This design was run with modified .lib files in place of the original ASAP7 PDK's. Gate delays, capacitances and power were changed (see the excerpt below), so these are not the results of the original ASAP7. The PDK's .lef, .gds and wire RC files are unchanged.

File: config.mk
export PLATFORM = asap7
export DESIGN_NAME = pipe_hazard_scoreboard
export DESIGN_NICKNAME = d
export VERILOG_FILES = /design/src/rtl/pipe_hazard_scoreboard.sv
export SDC_FILE = /design/constraint.sdc
export NUM_CORES = 1
export LEC_CHECK = 0
export BC_NLDM_LIB_FILES = /design/modified/asap7sc7p5t_AO_RVT_FF_nldm_211120.lib /design/modified/asap7sc7p5t_INVBUF_RVT_FF_nldm_220122.lib /design/modified/asap7sc7p5t_OA_RVT_FF_nldm_211120.lib /design/modified/asap7sc7p5t_SIMPLE_RVT_FF_nldm_211120.lib /design/modified/asap7sc7p5t_SEQ_RVT_FF_nldm_220123.lib
export BUFFER_PORTS_ARGS = -buffer_cell BUFx3_ASAP7_75t_R
export CAP_MARGIN = 20
export CORE_AREA = 1 1 12.6 9.4
export CORNER = BC
export DETAILED_ROUTE_END_ITERATION = 12
export DIE_AREA = 0 0 13.6 10.4
export PLACE_DENSITY = 0.67
export SYNTH_ARGS = -nofsm -noshare
export SYNTH_HDL_FRONTEND = slang
export SYNTH_SLANG_ARGS = --single-unit
File: constraint.sdc
# times in ps, capacitances in fF
create_clock -name clock -period 475 [get_ports clock]
set_input_delay 23.75 -clock clock [delete_from_list [all_inputs] [get_ports clock]]
set_output_delay 23.75 -clock clock [all_outputs]
set_load 1 [all_outputs]
File: src/rtl/pipe_hazard_scoreboard.sv
// Hazard/forwarding scoreboard beside ID: tracks in-flight destinations and picks forward sources or stalls.
// Define HAZ_FORWARD_EN for per-latency forwarding; left undefined, any in-flight match stalls and fwd sels are 0.
module pipe_hazard_scoreboard #(
  parameter int NUM_STAGES = 3,
  parameter int ADDR_W     = 5,
  parameter int ALU_LAT    = 1,
  parameter int LOAD_LAT   = 2,
  parameter int CNT_W      = 32,
  localparam int SEL_W     = $clog2(NUM_STAGES + 1)
) (
  input  logic              clock,
  input  logic              reset,
  input  logic              id_valid,
  input  logic              id_flush,
  input  logic [ADDR_W-1:0] id_rs,
  input  logic [ADDR_W-1:0] id_rt,
  input  logic              id_use_rs,
  input  logic              id_use_rt,
  input  logic              id_rf_we,
  input  logic [ADDR_W-1:0] id_rf_waddr,
  input  logic              id_is_load,
  output logic              stall,
  output logic              id_issue,
  output logic [SEL_W-1:0]  fwd_rs_sel,
  output logic [SEL_W-1:0]  fwd_rt_sel,
  output logic [CNT_W-1:0]  stall_count
);

`ifdef HAZ_FORWARD_EN
  localparam bit FWD_EN = 1'b1;
`else
  localparam bit FWD_EN = 1'b0;
`endif

  logic [NUM_STAGES-1:0] v_q, v_d;
  logic [NUM_STAGES-1:0] we_q, we_d;
  logic [ADDR_W-1:0]     waddr_q [NUM_STAGES];
  logic [ADDR_W-1:0]     waddr_d [NUM_STAGES];
  logic [SEL_W-1:0]      lat_q   [NUM_STAGES];
  logic [SEL_W-1:0]      lat_d   [NUM_STAGES];
  logic [CNT_W-1:0]      stall_count_q, stall_count_d;

  logic             rs_hit, rs_ready, rt_hit, rt_ready;
  logic [SEL_W-1:0] rs_idx, rt_idx;
  logic             rs_block, rt_block;

  // Scan oldest to youngest so the youngest matching entry overwrites older ones.
  always_comb begin
    rs_hit   = 1'b0;
    rs_ready = 1'b0;
    rs_idx   = '0;
    rt_hit   = 1'b0;
    rt_ready = 1'b0;
    rt_idx   = '0;
    for (int k = NUM_STAGES - 1; k >= 0; k--) begin
      if (v_q[k] && we_q[k] && (waddr_q[k] == id_rs) && (id_rs != '0)) begin
        rs_hit   = 1'b1;
        rs_ready = (SEL_W'(k) >= lat_q[k]);
        rs_idx   = SEL_W'(k + 1);
      end
      if (v_q[k] && we_q[k] && (waddr_q[k] == id_rt) && (id_rt != '0)) begin
        rt_hit   = 1'b1;
        rt_ready = (SEL_W'(k) >= lat_q[k]);
        rt_idx   = SEL_W'(k + 1);
      end
    end
  end

  always_comb begin
    rs_block   = rs_hit & ~(FWD_EN & rs_ready);
    rt_block   = rt_hit & ~(FWD_EN & rt_ready);
    stall      = ~reset & id_valid & ~id_flush &
                 ((id_use_rs & rs_block) | (id_use_rt & rt_block));
    id_issue   = ~reset & id_valid & ~id_flush & ~stall;
    fwd_rs_sel = (FWD_EN && !reset) ? rs_idx : '0;
    fwd_rt_sel = (FWD_EN && !reset) ? rt_idx : '0;
  end

  always_comb begin
    v_d[0]     = id_issue;
    we_d[0]    = id_rf_we;
    waddr_d[0] = id_rf_waddr;
    lat_d[0]   = id_is_load ? SEL_W'(LOAD_LAT) : SEL_W'(ALU_LAT);
    for (int k = 1; k < NUM_STAGES; k++) begin
      v_d[k]     = v_q[k-1];
      we_d[k]    = we_q[k-1];
      waddr_d[k] = waddr_q[k-1];
      lat_d[k]   = lat_q[k-1];
    end
    stall_count_d = (stall && (stall_count_q != '1)) ? stall_count_q + CNT_W'(1) : stall_count_q;
  end

  always_ff @(posedge clock) begin
    if (reset) begin
      v_q           <= '0;
      stall_count_q <= '0;
    end else begin
      v_q           <= v_d;
      stall_count_q <= stall_count_d;
    end
  end

  // Payload fields are qualified by v, so they need no reset.
  always_ff @(posedge clock) begin
    we_q    <= we_d;
    waddr_q <= waddr_d;
    lat_q   <= lat_d;
  end

  assign stall_count = stall_count_q;

endmodule

File: asap7_excerpts/config.mk
# Some lines of asap7/config.mk
# A value set with ?= is a default, which the design's own settings replace.
export DONT_USE_CELLS          = *x1p*_ASAP7* *xp*_ASAP7*
export DONT_USE_CELLS          += SDF* ICG*
export PLACE_DENSITY ?= 0.60
export MIN_ROUTING_LAYER       ?= M2
export MIN_CLK_ROUTING_LAYER   ?= M4
export MAX_ROUTING_LAYER       ?= M7
File: asap7_excerpts/tech.lef
# Some lines of asap7/lef/asap7_tech_1x_201209.lef
LAYER M1
  TYPE ROUTING ;
  DIRECTION VERTICAL ;
  PITCH 0.036 ;
  WIDTH 0.018 ;
END M1
LAYER M2
  TYPE ROUTING ;
  DIRECTION HORIZONTAL ;
  WIDTH 0.018 ;
  PITCH 0.045 0.036 ;
END M2
LAYER M3
  TYPE ROUTING ;
  DIRECTION VERTICAL ;
  PITCH 0.036 ;
  WIDTH 0.018 ;
END M3
LAYER M4
  TYPE ROUTING ;
  DIRECTION HORIZONTAL ;
  PITCH 0.048 ;
  WIDTH 0.024 ;
END M4
LAYER M5
  TYPE ROUTING ;
  DIRECTION VERTICAL ;
  PITCH 0.048 ;
  WIDTH 0.024 ;
END M5
LAYER M6
  TYPE ROUTING ;
  DIRECTION HORIZONTAL ;
  PITCH 0.064 ;
  WIDTH 0.032 ;
END M6
LAYER M7
  TYPE ROUTING ;
  DIRECTION VERTICAL ;
  PITCH 0.064 ;
  WIDTH 0.032 ;
  TYPE ROUTING ;
  DIRECTION VERTICAL ;
END M7
# Some lines of asap7/lef/asap7sc7p5t_28_R_1x_220121a.lef
SITE asap7sc7p5t
  CLASS CORE ;
  SIZE 0.054 BY 0.270 ;
END asap7sc7p5t
File: asap7_excerpts/setRC.tcl
# Some lines of asap7/setRC.tcl
# kohm/um and fF/um, for estimates until the routed wires are extracted.
set_layer_rc -layer M2 -resistance 4.62311E-02 -capacitance 1.84542E-01
set_layer_rc -layer M3 -resistance 3.63251E-02 -capacitance 1.53955E-01
set_layer_rc -layer M4 -resistance 2.03083E-02 -capacitance 1.89434E-01
set_layer_rc -layer M5 -resistance 1.93005E-02 -capacitance 1.71593E-01
set_layer_rc -layer M6 -resistance 1.18619E-02 -capacitance 1.76146E-01
set_layer_rc -layer M7 -resistance 1.25311E-02 -capacitance 1.47030E-01
set_wire_rc -signal -resistance 3.23151E-02 -capacitance 1.73323E-01
set_wire_rc -clock -resistance 5.13971E-02 -capacitance 1.44549E-01
File: asap7_excerpts/modified/cells.lib
/* modified .lib (not the original values) */
/* Excerpt of the modified library that the flow read. It holds, for a selection of cell families,
   the type with the most instances after synthesis of run 1. It also covers part of the worst setup
   path after layout of run 1. Some of that path's arcs have their delay table, with only the index
   points near the path's slews and loads. Of an arc's conditions, only those that set its delay on
   the path are kept. The other tables are samples, cut to their first index points. All files have
   the units and conditions of the first. Everything else is left out. */
/* /design/modified/asap7sc7p5t_AO_RVT_FF_nldm_211120.lib (modified) */
library (asap7sc7p5t_AO_RVT_FF_nldm_211120) {
  delay_model : table_lookup;
  capacitive_load_unit (1,ff);
  leakage_power_unit : "1pW";
  time_unit : "1ps";
  voltage_unit : "1V";
  nom_voltage : 0.77;
  lu_table_template (delay_template_7x7_x1) {
    variable_1 : input_net_transition;
    variable_2 : total_output_net_capacitance;
  }
  cell (AO21x1_ASAP7_75t_R) {
    area : 0.08748;
    leakage_power () {
      value : 63.9718;
    }
    pin (Y) {
      direction : output;
      function : "(A1 * A2) + (B)";
      max_capacitance : 46.08;
    }
    pin (A1) {
      direction : input;
      capacitance : 0.700609;
      rise_capacitance : 0.700609;
      fall_capacitance : 0.691105;
    }
    pin (A2) {
      direction : input;
      capacitance : 0.716615;
      rise_capacitance : 0.716615;
      fall_capacitance : 0.716421;
    }
    pin (B) {
      direction : input;
      capacitance : 0.716943;
      rise_capacitance : 0.708304;
      fall_capacitance : 0.716943;
    }
  }
  cell (AO31x2_ASAP7_75t_R) {
    area : 0.23328;
    pin (Y) {
      direction : output;
      function : "(A1 * A2 * A3) + (B)";
      max_capacitance : 92.16;
      timing () {
        related_pin : "A3";
        timing_sense : positive_unate;
        timing_type : combinational;
        cell_fall (delay_template_7x7_x1) {
          index_1 ("10, 20, 40");
          index_2 ("1.44, 2.88");
          values ( \
            "15.8495, 18.0357", \
            "18.0093, 20.2055", \
            "21.3017, 23.5676" \
          );
        }
      }
    }
    pin (A1) {
      direction : input;
      capacitance : 1.39737;
      rise_capacitance : 1.37887;
      fall_capacitance : 1.39737;
    }
    pin (A2) {
      direction : input;
      capacitance : 1.30817;
      rise_capacitance : 1.30817;
      fall_capacitance : 1.30631;
    }
    pin (A3) {
      direction : input;
      capacitance : 1.29679;
      rise_capacitance : 1.29679;
      fall_capacitance : 1.29501;
    }
    pin (B) {
      direction : input;
      capacitance : 1.12545;
      rise_capacitance : 1.12545;
      fall_capacitance : 1.12468;
    }
  }
}
/* /design/modified/asap7sc7p5t_INVBUF_RVT_FF_nldm_220122.lib (modified) */
library (asap7sc7p5t_INVBUF_RVT_FF_nldm_211120) {
  lu_table_template (delay_template_7x7_x1) {
    variable_1 : input_net_transition;
    variable_2 : total_output_net_capacitance;
  }
  power_lut_template (power_template_7x7_x1) {
    variable_1 : input_transition_time;
    variable_2 : total_output_net_capacitance;
  }
  cell (BUFx2_ASAP7_75t_R) {
    area : 0.0729;
    leakage_power () {
      value : 58.2757;
    }
    pin (Y) {
      direction : output;
      function : "A";
      max_capacitance : 92.16;
    }
    pin (A) {
      direction : input;
      capacitance : 0.582812;
      rise_capacitance : 0.582812;
      fall_capacitance : 0.582473;
    }
  }
  cell (BUFx6f_ASAP7_75t_R) {
    area : 0.1458;
    pin (Y) {
      direction : output;
      function : "A";
      max_capacitance : 184.32;
      timing () {
        related_pin : "A";
        timing_sense : positive_unate;
        timing_type : combinational;
        cell_rise (delay_template_7x7_x1) {
          index_1 ("40, 80, 160");
          index_2 ("11.52, 23.04, 46.08, 92.16");
          values ( \
            "34.5731, 42.5461, 57.9759, 88.5175", \
            "41.4949, 49.4803, 64.7241, 95.4205", \
            "50.1307, 58.2529, 73.6617, 104.17" \
          );
        }
      }
    }
    pin (A) {
      direction : input;
      capacitance : 1.34649;
      rise_capacitance : 1.34649;
      fall_capacitance : 1.34292;
    }
  }
  cell (INVx1_ASAP7_75t_R) {
    area : 0.04374;
    leakage_power () {
      value : 38.8133;
    }
    pin (Y) {
      direction : output;
      function : "!A";
      max_capacitance : 46.08;
      internal_power () {
        related_pin : "A";
        rise_power (power_template_7x7_x1) {
          index_1 ("5, 10");
          index_2 ("0.72, 1.44, 2.88");
          values ( \
            "0.0843016, 0.0868228, 0.0888916", \
            "0.0811679, 0.0826853, 0.0842211" \
          );
        }
      }
    }
    pin (A) {
      direction : input;
      capacitance : 0.909342;
      rise_capacitance : 0.909292;
      fall_capacitance : 0.909342;
    }
  }
  cell (INVx2_ASAP7_75t_R) {
    area : 0.05832;
    pin (Y) {
      direction : output;
      function : "!A";
      max_capacitance : 92.16;
      timing () {
        related_pin : "A";
        timing_sense : negative_unate;
        timing_type : combinational;
        cell_rise (delay_template_7x7_x1) {
          index_1 ("20, 40, 80");
          index_2 ("5.76, 11.52, 23.04, 46.08");
          values ( \
            "18.3731, 27.2239, 44.7125, 79.7391", \
            "24.5457, 35.1983, 53.0175, 88.0955", \
            "32.9824, 47.3947, 68.9549, 104.344" \
          );
        }
      }
    }
    pin (A) {
      direction : input;
      capacitance : 1.7562;
      rise_capacitance : 1.75492;
      fall_capacitance : 1.7562;
    }
  }
}
/* /design/modified/asap7sc7p5t_OA_RVT_FF_nldm_211120.lib (modified) */
library (asap7sc7p5t_OA_RVT_FF_nldm_211120) {
  lu_table_template (delay_template_7x7_x1) {
    variable_1 : input_net_transition;
    variable_2 : total_output_net_capacitance;
  }
  cell (OA211x2_ASAP7_75t_R) {
    area : 0.11664;
    leakage_power () {
      value : 86.7973;
    }
    pin (Y) {
      direction : output;
      function : "(A1 * B * C) + (A2 * B * C)";
      max_capacitance : 92.16;
      timing () {
        related_pin : "A1";
        timing_sense : positive_unate;
        timing_type : combinational;
        cell_rise (delay_template_7x7_x1) {
          index_1 ("5, 10, 20");
          index_2 ("1.44, 2.88, 5.76");
          values ( \
            "24.1988, 27.8044, 33.7595", \
            "25.9734, 29.4594, 35.4431", \
            "29.3901, 32.9608, 38.922" \
          );
        }
      }
    }
    pin (A1) {
      direction : input;
      capacitance : 0.535754;
      rise_capacitance : 0.531273;
      fall_capacitance : 0.535754;
    }
    pin (A2) {
      direction : input;
      capacitance : 0.564715;
      rise_capacitance : 0.564366;
      fall_capacitance : 0.564715;
    }
    pin (B) {
      direction : input;
      capacitance : 0.432647;
      rise_capacitance : 0.432647;
      fall_capacitance : 0.425988;
    }
    pin (C) {
      direction : input;
      capacitance : 0.442788;
      rise_capacitance : 0.442788;
      fall_capacitance : 0.434751;
    }
  }
}
/* /design/modified/asap7sc7p5t_SIMPLE_RVT_FF_nldm_211120.lib (modified) */
library (asap7sc7p5t_SIMPLE_RVT_FF_nldm_250407) {
  lu_table_template (delay_template_7x7) {
    variable_1 : input_net_transition;
    variable_2 : total_output_net_capacitance;
  }
  power_lut_template (power_template_7x7) {
    variable_1 : input_transition_time;
    variable_2 : total_output_net_capacitance;
  }
  cell (AND2x4_ASAP7_75t_R) {
    area : 0.1458;
    pin (Y) {
      direction : output;
      function : "(A * B)";
      max_capacitance : 184.32;
      timing () {
        related_pin : "B";
        timing_sense : positive_unate;
        timing_type : combinational;
        cell_fall (delay_template_7x7) {
          index_1 ("5, 10");
          index_2 ("11.52, 23.04");
          values ( \
            "29.1427, 39.5881", \
            "31.6208, 42.084" \
          );
        }
      }
    }
    pin (A) {
      direction : input;
      capacitance : 1.46678;
      rise_capacitance : 1.46678;
      fall_capacitance : 1.43738;
    }
    pin (B) {
      direction : input;
      capacitance : 1.41349;
      rise_capacitance : 1.41098;
      fall_capacitance : 1.41349;
    }
  }
  cell (AND3x1_ASAP7_75t_R) {
    area : 0.08748;
    cell_leakage_power : 50.2962;
    leakage_power () {
      value : 50.2962;
    }
    pin (Y) {
      direction : output;
      function : "(A * B * C)";
      max_capacitance : 46.08;
    }
    pin (A) {
      direction : input;
      capacitance : 0.849319;
      rise_capacitance : 0.848149;
      fall_capacitance : 0.849319;
    }
    pin (B) {
      direction : input;
      capacitance : 0.796181;
      rise_capacitance : 0.796181;
      fall_capacitance : 0.781659;
    }
    pin (C) {
      direction : input;
      capacitance : 0.839042;
      rise_capacitance : 0.839042;
      fall_capacitance : 0.823521;
    }
  }
  cell (NAND2x1_ASAP7_75t_R) {
    area : 0.08748;
    cell_leakage_power : 51.116;
    leakage_power () {
      value : 51.116;
    }
    pin (Y) {
      direction : output;
      function : "(!A) + (!B)";
      max_capacitance : 46.08;
      timing () {
        related_pin : "A";
        timing_sense : negative_unate;
        timing_type : combinational;
        cell_rise (delay_template_7x7) {
          index_1 ("5, 10");
          index_2 ("0.72, 1.44, 2.88");
          values ( \
            "11.9426, 15.0261, 21.0199", \
            "14.4667, 17.5686, 23.6033" \
          );
        }
      }
    }
    pin (A) {
      direction : input;
      capacitance : 1.07898;
      rise_capacitance : 1.07898;
      fall_capacitance : 1.04531;
    }
    pin (B) {
      direction : input;
      capacitance : 1.08055;
      rise_capacitance : 1.07894;
      fall_capacitance : 1.08055;
    }
  }
  cell (NOR2x1_ASAP7_75t_R) {
    area : 0.08748;
    cell_leakage_power : 33.9459;
    leakage_power () {
      value : 33.9459;
    }
    pin (Y) {
      direction : output;
      function : "(!A * !B)";
      max_capacitance : 46.08;
      timing () {
        related_pin : "A";
        timing_sense : negative_unate;
        timing_type : combinational;
        cell_rise (delay_template_7x7) {
          index_1 ("5, 10");
          index_2 ("0.72, 1.44");
          values ( \
            "9.26698, 11.8471", \
            "10.9315, 13.594" \
          );
        }
      }
    }
    pin (A) {
      direction : input;
      capacitance : 1.43806;
      rise_capacitance : 1.38963;
      fall_capacitance : 1.43806;
    }
    pin (B) {
      direction : input;
      capacitance : 1.45753;
      rise_capacitance : 1.45753;
      fall_capacitance : 1.45494;
    }
  }
  cell (OR4x1_ASAP7_75t_R) {
    area : 0.10206;
    cell_leakage_power : 41.657;
    leakage_power () {
      value : 41.657;
    }
    pin (Y) {
      direction : output;
      function : "(A) + (B) + (C) + (D)";
      max_capacitance : 46.08;
    }
    pin (A) {
      direction : input;
      capacitance : 0.860578;
      rise_capacitance : 0.860578;
      fall_capacitance : 0.858548;
    }
    pin (B) {
      direction : input;
      capacitance : 0.803875;
      rise_capacitance : 0.788809;
      fall_capacitance : 0.803875;
    }
    pin (C) {
      direction : input;
      capacitance : 0.802158;
      rise_capacitance : 0.785562;
      fall_capacitance : 0.802158;
    }
    pin (D) {
      direction : input;
      capacitance : 0.82588;
      rise_capacitance : 0.807838;
      fall_capacitance : 0.82588;
    }
  }
  cell (OR5x1_ASAP7_75t_R) {
    area : 0.11664;
    pin (Y) {
      direction : output;
      function : "(A) + (B) + (C) + (D) + (E)";
      max_capacitance : 46.08;
      timing () {
        related_pin : "E";
        timing_sense : positive_unate;
        timing_type : combinational;
        cell_fall (delay_template_7x7) {
          index_1 ("5, 10, 20, 40");
          index_2 ("1.44, 2.88");
          values ( \
            "47.1694, 54.1756", \
            "48.2951, 55.3161", \
            "50.2765, 57.2877", \
            "53.5303, 60.5487" \
          );
        }
      }
    }
    pin (A) {
      direction : input;
      capacitance : 0.743215;
      rise_capacitance : 0.743215;
      fall_capacitance : 0.740721;
    }
    pin (B) {
      direction : input;
      capacitance : 0.684446;
      rise_capacitance : 0.66952;
      fall_capacitance : 0.684446;
    }
    pin (C) {
      direction : input;
      capacitance : 0.681821;
      rise_capacitance : 0.66617;
      fall_capacitance : 0.681821;
    }
    pin (D) {
      direction : input;
      capacitance : 0.682353;
      rise_capacitance : 0.665487;
      fall_capacitance : 0.682353;
    }
    pin (E) {
      direction : input;
      capacitance : 0.73576;
      rise_capacitance : 0.71782;
      fall_capacitance : 0.73576;
    }
  }
  cell (TIELOx1_ASAP7_75t_R) {
    area : 0.04374;
    cell_leakage_power : 1.80223;
    leakage_power () {
      value : 1.80223;
    }
    pin (L) {
      direction : output;
      function : "0";
    }
  }
  cell (XNOR2x2_ASAP7_75t_R) {
    area : 0.16038;
    cell_leakage_power : 120.405;
    leakage_power () {
      value : 120.405;
    }
    pin (Y) {
      direction : output;
      function : "(A * B) + (!A * !B)";
      max_capacitance : 92.16;
      timing () {
        related_pin : "B";
        timing_sense : negative_unate;
        timing_type : combinational;
        when : "!A";
        cell_fall (delay_template_7x7) {
          index_1 ("10, 20, 40");
          index_2 ("1.44, 2.88");
          values ( \
            "39.1554, 43.0915", \
            "42.059, 45.9972", \
            "46.0762, 49.9782" \
          );
        }
      }
      internal_power () {
        related_pin : "B";
        rise_power (power_template_7x7) {
          index_1 ("5, 10");
          index_2 ("1.44, 2.88");
          values ( \
            "1.26845, 1.28847", \
            "1.25633, 1.27515" \
          );
        }
      }
    }
    pin (A) {
      direction : input;
      capacitance : 1.14717;
      rise_capacitance : 1.14038;
      fall_capacitance : 1.14717;
    }
    pin (B) {
      direction : input;
      capacitance : 1.0752;
      rise_capacitance : 1.0752;
      fall_capacitance : 0.97331;
    }
  }
}
/* /design/modified/asap7sc7p5t_SEQ_RVT_FF_nldm_220123.lib (modified) */
library (asap7sc7p5t_SEQ_RVT_FF_nldm_220123) {
  lu_table_template (delay_template_7x7) {
    variable_1 : input_net_transition;
    variable_2 : total_output_net_capacitance;
  }
  power_lut_template (passive_power_template_7x1) {
    variable_1 : input_transition_time;
  }
  cell (DFFHQNx1_ASAP7_75t_R) {
    area : 0.2916;
    leakage_power () {
      value : 96.4467;
    }
    pin (QN) {
      direction : output;
      function : "IQN";
      max_capacitance : 46.08;
      timing () {
        related_pin : "CLK";
        timing_sense : non_unate;
        timing_type : rising_edge;
        cell_rise (delay_template_7x7) {
          index_1 ("20, 40");
          index_2 ("2.88, 5.76");
          values ( \
            "48.0708, 57.4625", \
            "51.8921, 61.2826" \
          );
        }
      }
    }
    pin (CLK) {
      direction : input;
      capacitance : 0.589871;
      rise_capacitance : 0.584717;
      fall_capacitance : 0.589871;
      internal_power () {
        when : "(!D * !QN)";
        fall_power (passive_power_template_7x1) {
          index_1 ("5, 10, 20");
          values ( \
            "0.518256, 0.514073, 0.510349" \
          );
        }
      }
    }
    pin (D) {
      direction : input;
      capacitance : 0.702125;
      rise_capacitance : 0.702125;
      fall_capacitance : 0.699759;
    }
    ff (IQN,IQNN) {
      clocked_on : "CLK";
      next_state : "!D";
    }
  }
}
# results with the modified .lib
==> Cells and area after synthesis of run 1, for the excerpt's cell types <==
{ "synth_cells_by_type": {"columns": ["lib_cell", "count", "total_area_um2"], "rows": [
  ["INVx1", 56, 2.449],
  ["DFFHQNx1", 53, 15.455],
  ["AND3x1", 24, 2.100],
  ["NOR2x1", 22, 1.925],
  ["OR4x1", 19, 1.939],
  ["XNOR2x2", 18, 2.887],
  ["AO21x1", 17, 1.487],
  ["BUFx2", 17, 1.239],
  ["NAND2x1", 12, 1.050],
  ["OR5x1", 8, 0.933],
  ["AO31x2", 7, 1.633],
  ["OA211x2", 5, 0.583],
  ["BUFx6f", 2, 0.292],
  ["AND2x4", 1, 0.146],
  ["TIELOx1", 1, 0.044],
  ["types not in the excerpt (19)", 64, 7.232],
  ["all cells", 326, 41.393]
]} }

==> Slew, load and delay along the final worst setup path of run 1 <==
Loads are pin plus wire capacitance. Wire resistance can move a delay away from a plain table lookup.
{ "layout_path_start": {"path_kind": "flip-flop to output port", "launch_clock_arrival_ps": 67.1} }
{ "layout_arcs": {"columns": ["lib_cell", "arc", "edges", "wire_delay_in_ps", "input_transition_ps", "output_load_fF", "cell_delay_ps"], "rows": [
  ["DFFHQNx1", "CLK->QN", "rise->rise", 0.0, 33.5, 3.77, 53.3],
  ["XNOR2x2", "B->Y", "rise->fall", 0.6, 32.8, 0.88, 43.1],
  ["OR4x1", "B->Y", "fall->fall", 0.1, 11.1, 0.88, 34.7],
  ["OR5x1", "E->Y", "fall->fall", 0.1, 14.4, 2.51, 54.2],
  ["AO31x2", "A3->Y", "fall->fall", 0.4, 29.3, 1.46, 19.5],
  ["AND2x4", "B->Y", "fall->fall", 0.1, 7.2, 17.97, 33.1],
  ["INVx2", "A->Y", "fall->rise", 2.0, 43.3, 14.03, 39.4],
  ["BUFx6f", "A->Y", "rise->rise", 0.5, 58.9, 29.33, 46.2],
  ["BUFx3", "A->Y", "rise->rise", 6.5, 57.5, 1.15, 30.9]
]} }
{ "layout_capture": {"arrival_ps": 431.8, "t_required_ps": 451.2, "slack_ps": 19.4} }

# results with the modified .lib
==> results.md, run 1 <==
- FMAX: 2190 MHz
- Post-synth top area cell: DFFHQNx1
- Buf/Inv on CP: 3
- Flip-flop and latch count after synthesis: 53
- Pleak: 22.6 nW
- Hold Fails Final Rpt: 0
- Initial DRC Count: 75
- Count leader, synth: INVx1
- Area delta synth->final: 19.6%
- Placer Congestion: 0.561
- Fraction of layout cells with a size suffix above 1: 0.360
- DP Worst Slack: 50.7 ps
- Critical Path Max Stage Delay: 54 ps
- Final ANT Viol Nets: 0
- Post-Syn Area: 41.4 um2
- Cells after DPL: 425
- CTS clk-pin slew, worst paths: 33 ps
- Fin Clk Skew: 4.59 ps
- Main synth FF type: DFFHQNx1
- Setup violators final: 0
- Reg2Reg Setup Slack: 57 ps
- Slew Viols, Final: 0
- Pwr dens: 5720 nW/um2
- Hold Path End: stall_count[21]$_SDFFE_PP0P_
- Initial Util: 0.442
- CTS tree: built
- Tmin final: 456 ps
- Bufs on Longest Clock Path: 2
- I/O pin cnt: 61
- Post-synth ARST share: 0
- Worst path top cell family by delay: simple AND/OR/NAND/NOR gates
- Via density: 6.81
- Clk root buf: BUFx4
- Port-buffer cells: 55
- Die area: 141 um2
- Vias: 3,076
- Ant diodes: 0
- Row count: 30
- Worst vdd ir: 0.00243 V
- Worst-Skew Late Latency: 68 ps
- CP Launch Type: flop
- Largest net degree at the start of global routing: 29
- Synth top cells by count: INVx1 (56), DFFHQNx1 (53), AND3x1 (24)
- Setup WS post-layout: 19.4 ps
- FF-to-FF End: stall_count[26]$_SDFFE_PP0P_
- Status: completed
- Dpl hpwl: 625 um
- Synth cell types: 34
- R2R Path Start: stall_count[1]$_SDFFE_PP0P_
- TritonCTS Sinks: 53
- Slew HR: 0.473
- YS warnings: 1
- Worst Setup Path Type: reg2out
- Hold Path Stages: 3
- Worst-path cell chain: XNOR2x2 > OR4x1 > OR5x1 > AO31x2 > AND2x4 > INVx2 > BUFx6f > BUFx3
- CP endpoint kind: primary output
- Crit path DAT: 432 ps
- Total wire length: 809 um
- Crit Path Max Fanout: 28
- Final #Nets: 414
- Vias in the first global route: 2,848
- Yosys top cell area share: 0.373
- Global-route wire length before repair: 1320 um
- Worst path slowest cell: OR5x1
- Util after Layout: 0.529
- DIE HEIGHT: 10.4 um
- Worst-Margin Slew: 169 ps
- Syn avg cell area: 0.127 um2
- H-tree Lvls: 2
- DIE WIDTH: 13.6 um
- Gr usage total: 0.0720
- Tightest Hold Check Type: in2reg
- RSZ-0062 raised after global routing: false
- Critical Path RT: 451 ps
- CTS Buf Count: 5
- Post-Syn Instances: 326
- Post-DR wirelength/cell: 1.79 um
- Gr ovfl total: 0
- Core ar.: 93.6 um2
- Cell Count, Final, Fillers Out: 452
- Post-synthesis sequential area ratio: 0.373
- Setup TNS: 0 ps
- R2R cell count: 7
- Worst Hold Launch: reset
- Period Utilization, post-route: 0.959
- DRC viols: 0
- DRT Pass-1 Iters: 4
- Max-cap violation count: 0
- Largest cells by area after synthesis: DFFHQNx1 (37%), XNOR2x2 (7.0%), INVx1 (5.9%)
kinds of logic after synthesis:
group | synth area share
AO/OA/AOI/OAI | 0.160
XOR/XNOR | 0.0697
buffers and inverters | 0.103
flip-flops | 0.373
other | 0.00106
AND/OR/NAND/NOR | 0.293
worst max-delay path by stage:
stage	slack, ps	cells past startpoint	endpoint	start
4_1_cts	21	8	stall	waddr_d[1]$_DFF_P_
5_1_grt	7	8	stall	waddr_d[1]$_DFF_P_
2_1_floorplan	79	9	stall_count[11]$_SDFFE_PP0P_	stall_count[0]$_SDFFE_PP0P_
6_report	19	8	stall	waddr_d[1]$_DFF_P_
3_3_place_gp	51	10	stall_count[31]$_SDFFE_PP0P_	id_rt[2]
3_5_place_dp	51	10	stall_count[31]$_SDFFE_PP0P_	id_rt[2]
layout make-up:
cell class                 count  area, um2
tap                           60       1.75
sequential                    53       15.5
clock buffer                   8       1.49
fill                         493       44.1
tie                            4      0.175
inverter                      56       2.46
multi-input combinational    194       21.7
timing repair buffer          77       6.52
flip-flops by register name, summed over array words and instances, names as in the netlist:
signal,cells
stall_count,32
v_q,3
waddr_d,10
waddr_q,5
we_q,3
repair_timing:
item / in CTS / in global routing
setup endpoints to repair: 1 / 0
resized for setup: 1 / 0
setup buffers: 0 / 0
hold buffers: 19 / 0
hold endpoints to repair: 14 / 0
worst reg2reg max path, stage by stage (launching register included):
cell      delay (ps)
DFFHQNx1          62
OR5x1             66
OR4x2             64
OR3x2             56
NOR2x1            66
OR2x2             43
OR3x1             20
AND3x1            28
metal layers:
layer  wire [um]  GRT usage
M7             0          0
M6             0          0
M5            33     0.0234
M4            74     0.0212
M3           336      0.122
M2           364      0.188
cell usage in the layout (no fill, tap or decap), types with 3 or more instances in the layout:
cell,instances
BUFx3,57
INVx1,55
DFFHQNx1,53
AND3x1,24
NOR2x1,22
OR4x1,19
BUFx2,19
XNOR2x2,18
AO21x1,17
OR3x1,15
NAND2x1,12
OR5x1,8
OR2x2,8
AO31x2,7
BUFx4,6
AND2x2,5
AND5x1,5
OA211x2,5
AOI211x1,4
AOI21x1,4
TIELOx1,4
AO222x2,3
AND4x1,3
power breakdown:
| part | total [W] | leakage (nW) | internal (W) | switching (W) |
|---|---|---|---|---|
| registers | 0.000123 | 5.43 | 0.000119 | 0.00000416 |
| clock network | 0.000129 | 0.918 | 0.0000669 | 0.0000617 |
| logic | 0.0000310 | 16.2 | 0.0000169 | 0.0000141 |
per-stage QoR:
stage | hold WS (ps) | area (um2) | total power [W]
final | 2.86 | 49.5 | 0.000283
after global routing | 3.24 | 49.5 | 0.000290
after CTS | 2.22 | 49.5 | 0.000284
after detailed placement | 29.3 | 46.6 | 0.000156
after global placement | 29.2 | 46.6 | 0.000156
after floorplan | 14.3 | 41.5 | 0.000148
Power figures use the tool's default switching activity.
==> run 2, diff against run 1 <==
Settings changed: GPL_TIMING_DRIVEN set to 0, SETUP_SLACK_MARGIN set to 50.0, SKIP_CTS_REPAIR_TIMING set to 1.
# results with the modified .lib
==> results.md, run 2 (synthesis results as in run 1) <==
- Status: completed
- Area delta synth->final: 24.5%
- Min Hold Slack: 3.81 ps
- Dpl hpwl: 668 um
- Ant diodes: 0
- Crit path DAT: 392 ps
- M4 usage: 0.0249
- Bufs on Longest Clock Path: 2
- Worst-Margin Slew: 74.1 ps
- Placed cell area: 47.8 um2
- H-tree Lvls: 2
- TritonCTS Sinks: 53
- WL M3: 352 um
- Setup TNS: 0 ps
- Slew HR: 0.768
- DR WL M4: 88 um
- Hold Fails Final Rpt: 0
- Initial Util: 0.442
- Initial DRC Count: 63
- Gr usage total: 0.0747
- Wire length on M2: 385 um
- DIE HEIGHT: 10.4 um
- Vias: 3,210
- Final ANT Viol Nets: 0
- Total Power: 0.000284 W
- Row count: 30
- Port-buffer cells: 52
- Global-route wire length before repair: 1350 um
- Critical Path RT: 451 ps
- Setup violators final: 0
- Clk root buf: BUFx4
- Worst Setup Path Type: reg2out
- Core ar.: 93.6 um2
- Final #Nets: 437
- Largest register FFs: 32
- Most used routing layer: M2
- Worst-Skew Late Latency: 69 ps
- Period Utilization, post-route: 0.875
- FMAX: 2410 MHz
- Tightest Hold Check Type: in2reg
- Fraction of layout cells with a size suffix above 1: 0.395
- CTS Buf Count: 5
- Commonest non-fill, non-tap cell in the layout: BUFx3
- Pwr dens: 5510 nW/um2
- Grt M2 use: 0.199
- DRC viols: 0
- Pleak: 24.5 nW
- Worst vdd ir: 0.00176 V
- I/O pin cnt: 61
- Total wire length: 865 um
- Setup WS post-layout: 59.3 ps
- Die area: 141 um2
- Max-cap violation count: 0
- Largest net degree at the start of global routing: 17
- DIE WIDTH: 13.6 um
- CTS clk-pin slew, worst paths: 36 ps
- Post-DR wirelength/cell: 1.82 um
- Via density: 6.76
- M3 Use GR: 0.122
- Fillers: 485
- Placer Congestion: 0.564
- DRT Pass-1 Iters: 4
- Fin Clk Skew: 5.57 ps
- DP Worst Slack: 60.1 ps
- CTS tree: built
- CP endpoint kind: primary output
- Vias in the first global route: 2,836
- Slew Viols, Final: 0
- CP Launch Type: flop
- Gr ovfl total: 0
- Tmin final: 416 ps
- Post-route cell area: 51.6 um2
- Commonest cells after routing, fill and taps aside: BUFx3 (60), INVx1 (55), DFFHQNx1 (53)
- RSZ-0062 raised after global routing: false
- Crit Path Max Fanout: 10
## run 2: through the flow
stage / util / cells
2_1_floorplan: - / 329
3_3_place_gp: 0.511 / 441
3_5_place_dp: 0.511 / 441
4_1_cts: 0.527 / 449
5_1_grt: 0.551 / 475
6_report: 0.551 / 475
## run 2: worst max-delay path, cell delays in order, from the launching register on
cell and delay [ps]:
DFFHQNx1 53, XNOR2x2 43, OR4x1 35, OR5x1 54, AO31x2 20, AND2x4 28, INVx2 13, BUFx6f 26
BUFx12f 26, BUFx3 21
## run 2: metal layers
| layer | part of all wire | vias up |
|---|---|---|
| M1 | - | 1277 |
| M2 | 0.45 | 1669 |
| M3 | 0.41 | 215 |
| M4 | 0.10 | 49 |
| M5 | 0.044 | 0 |
| M6 | 0 | 0 |
| M7 | 0 | - |
## run 2: path summary, 6_finish.rpt
check,to,from,slack (ps),depth (start not counted)
max,stall,waddr_d[1]$_DFF_P_,59,9
min reg2reg,we_q[2]$_DFF_P_,we_q[1]$_DFF_P_,41,1
max reg2reg,stall_count[11]$_SDFFE_PP0P_,stall_count[1]$_SDFFE_PP0P_,63,9
min,stall_count[1]$_SDFFE_PP0P_,reset,4,4
## run 2: layout make-up
type	count	area, um2	share of cell area
tie cells	4	0.175	0.00339
repair buffers	78	6.55	0.127
inverters	56	2.46	0.0478
clock buffers	8	1.49	0.0288
multi-input cells	194	21.7	0.420
well taps	60	1.75	0.0339
plain buffers	22	2.03	0.0393
flip-flops and latches	53	15.5	0.300
## run 2: report_power, final
group | switching (W) | leakage (nW) | internal, W
sequential | 0.00000419 | 5.43 | 0.000119
clock | 0.0000614 | 0.918 | 0.0000668
combinational | 0.0000146 | 18.1 | 0.0000177
total | 0.0000801 | 24.5 | 0.000204
==> run 3, diff against run 2 <==
Settings changed: CORE_AREA 1 1 12.6 9.4 to 1 1 16.5 12.1, DIE_AREA 0 0 13.6 10.4 to 0 0 17.5 13.1, PLACE_DENSITY 0.67 to not set.
# results with the modified .lib
==> results.md, run 3 (synthesis results as in run 1) <==
- Cell Count, Final, Fillers Out: 500
- Commonest non-fill, non-tap cell in the layout: BUFx3
- Pwr dens: 4800 nW/um2
- DRT Pass-1 Iters: 4
- Crit path capture: stall
- Commonest cells after routing, fill and taps aside: BUFx3 (65), INVx1 (55), DFFHQNx1 (53)
- Tmin final: 413 ps
- Crit path DAT: 389 ps
- Critical Path Max Stage Delay: 54 ps
- Final ANT Viol Nets: 0
- RSZ-0062 raised after global routing: false
- Int Pwr: 0.000160 W
- Vias: 3,154
- Largest net degree at the start of global routing: 20
- Worst Setup Path Type: reg2out
- Via density: 6.31
- Dpl hpwl: 745 um
- CTS Buf Count: 5
- Placed cell area: 48.4 um2
- CTS clk-pin slew, worst paths: 44 ps
- WL M3: 409 um
- DIE HEIGHT: 13.1 um
- Worst-Skew Late Latency: 73 ps
- Initial Util: 0.248
- Worst-path cell chain: XNOR2x2 > OR4x1 > OR5x1 > AO31x2 > AND2x4 > INVx2 > BUFx6f > BUFx12f > BUFx3
- Status: completed
- Setup violators final: 0
- Crit Path Max Fanout: 10
- Slew Viols, Final: 0
- Die area: 229 um2
- Max-cap violation count: 0
- Setup WS post-layout: 61.8 ps
- R2R Path Start: stall_count[0]$_SDFFE_PP0P_
- Gr usage total: 0.0510
- H-tree Lvls: 2
- Cells after DPL: 461
- Worst path slowest cell: OR5x1
- Period Utilization, post-route: 0.870
- TritonCTS Sinks: 53
- Tightest Hold Check Type: in2reg
- DRC viols: 0
- Core ar.: 167 um2
- Bufs on Longest Clock Path: 2
- Worst Hold Launch: id_flush
- Vias in the first global route: 2,912
- Clk network pwr share: 0.376
- Critical Path RT: 451 ps
- Area delta synth->final: 25.9%
- FMAX: 2420 MHz
- Worst setup startpoint: waddr_d[1]$_DFF_P_
- Net Sw Frac: 0.359
- Setup TNS: 0 ps
- I/O pin cnt: 61
- Worst-Margin Slew: 75.0 ps
- Final #Nets: 442
- Slew HR: 0.766
- Worst path top cell family by delay: simple AND/OR/NAND/NOR gates
- Wire length on M2: 422 um
- Largest register FFs: 32
- Global-route wire length before repair: 1470 um
- Flop pwr share: 0.494
- Port-buffer cells: 52
- Fraction of layout cells with a size suffix above 1: 0.402
- Post-DR wirelength/cell: 1.92 um
- R2R cell count: 9
- Row count: 40
- DIE WIDTH: 17.5 um
- CP Launch Type: flop
- Fin Clk Skew: 8.62 ps
- Hold Fails Final Rpt: 0
- Comb pwr share: 0.130
- Initial DRC Count: 50
- Ant diodes: 0
- Buf/Inv on CP: 4
- DP Worst Slack: 61.0 ps
- DR WL M4: 84 um
- FF-to-FF End: stall_count[11]$_SDFFE_PP0P_
- Pleak: 24.6 nW
- Post-route cell area: 52.1 um2
- Gr ovfl total: 0
- Clk root buf: BUFx4
- WP depth: 9
- CP endpoint kind: primary output
- Fillers: 751
- Total wire length: 959 um
- Placer Congestion: 0.560
- CTS tree: built
- Reg2Reg Setup Slack: 64 ps
- Worst vdd ir: 0.00147 V
- Util after Layout: 0.312
- Switching pwr: 0.0000898 W
==> run 3: worst register-to-register path, delay by kind of cell, from the launching register on <==
kind / cells / stage delay, ps
flops: 1 / 45
buf+inv: 2 / 52
simple gates: 7 / 308
==> run 3: routing by layer <==
metal | part of all wire | global-route usage | vias up
M1 | - | - | 1287
M2 | 0.44 | 0.128 | 1656
M3 | 0.43 | 0.0906 | 166
M4 | 0.088 | 0.0142 | 45
M5 | 0.045 | 0.0172 | 0
M6 | 0 | 0 | 0
M7 | 0 | 0 | -
==> run 3: power groups by stage <==
stage               registers (W)  logic (W)  clock network [W]
CTS                      0.000123  0.0000294          0.0000957
finish                   0.000123  0.0000325          0.0000941
global placement         0.000128  0.0000292                  0
detailed placement       0.000128  0.0000294                  0
floorplan                0.000127  0.0000211                  0
global route             0.000124  0.0000338           0.000100
==> run 3: layout make-up <==
cell class                 instances  area, um2  share of cell area
buffer                            22       2.03              0.0389
clock inverter                     3      0.510             0.00979
tie                                4      0.175             0.00336
multi-input combinational        194       21.7               0.416
clock buffer                       5      0.510             0.00979
tap                               80       2.33              0.0448
inverter                          56       2.46              0.0473
sequential                        53       15.5               0.297
timing repair buffer              83       6.98               0.134
==> run 3: stage by stage <==
step / hold WS [ps] / power [W]
4_1_cts: -49.3 / 0.000249
3_5_place_dp: 29.3 / 0.000157
6_report: 3.99 / 0.000250
5_1_grt: 2.74 / 0.000258
2_1_floorplan: 14.3 / 0.000148
3_3_place_gp: 29.3 / 0.000157
==> run 3: worst min path at each step <==
stage                         end  cells past startpoint
2_1_floorplan  waddr_d[5]$_DFF_P_                      0
3_3_place_gp   waddr_d[7]$_DFF_P_                      1
3_5_place_dp      we_q[0]$_DFF_P_                      1
4_1_cts           we_q[0]$_DFF_P_                      1
5_1_grt           we_q[0]$_DFF_P_                      4
6_report        v_q[0]$_SDFF_PP0_                      3
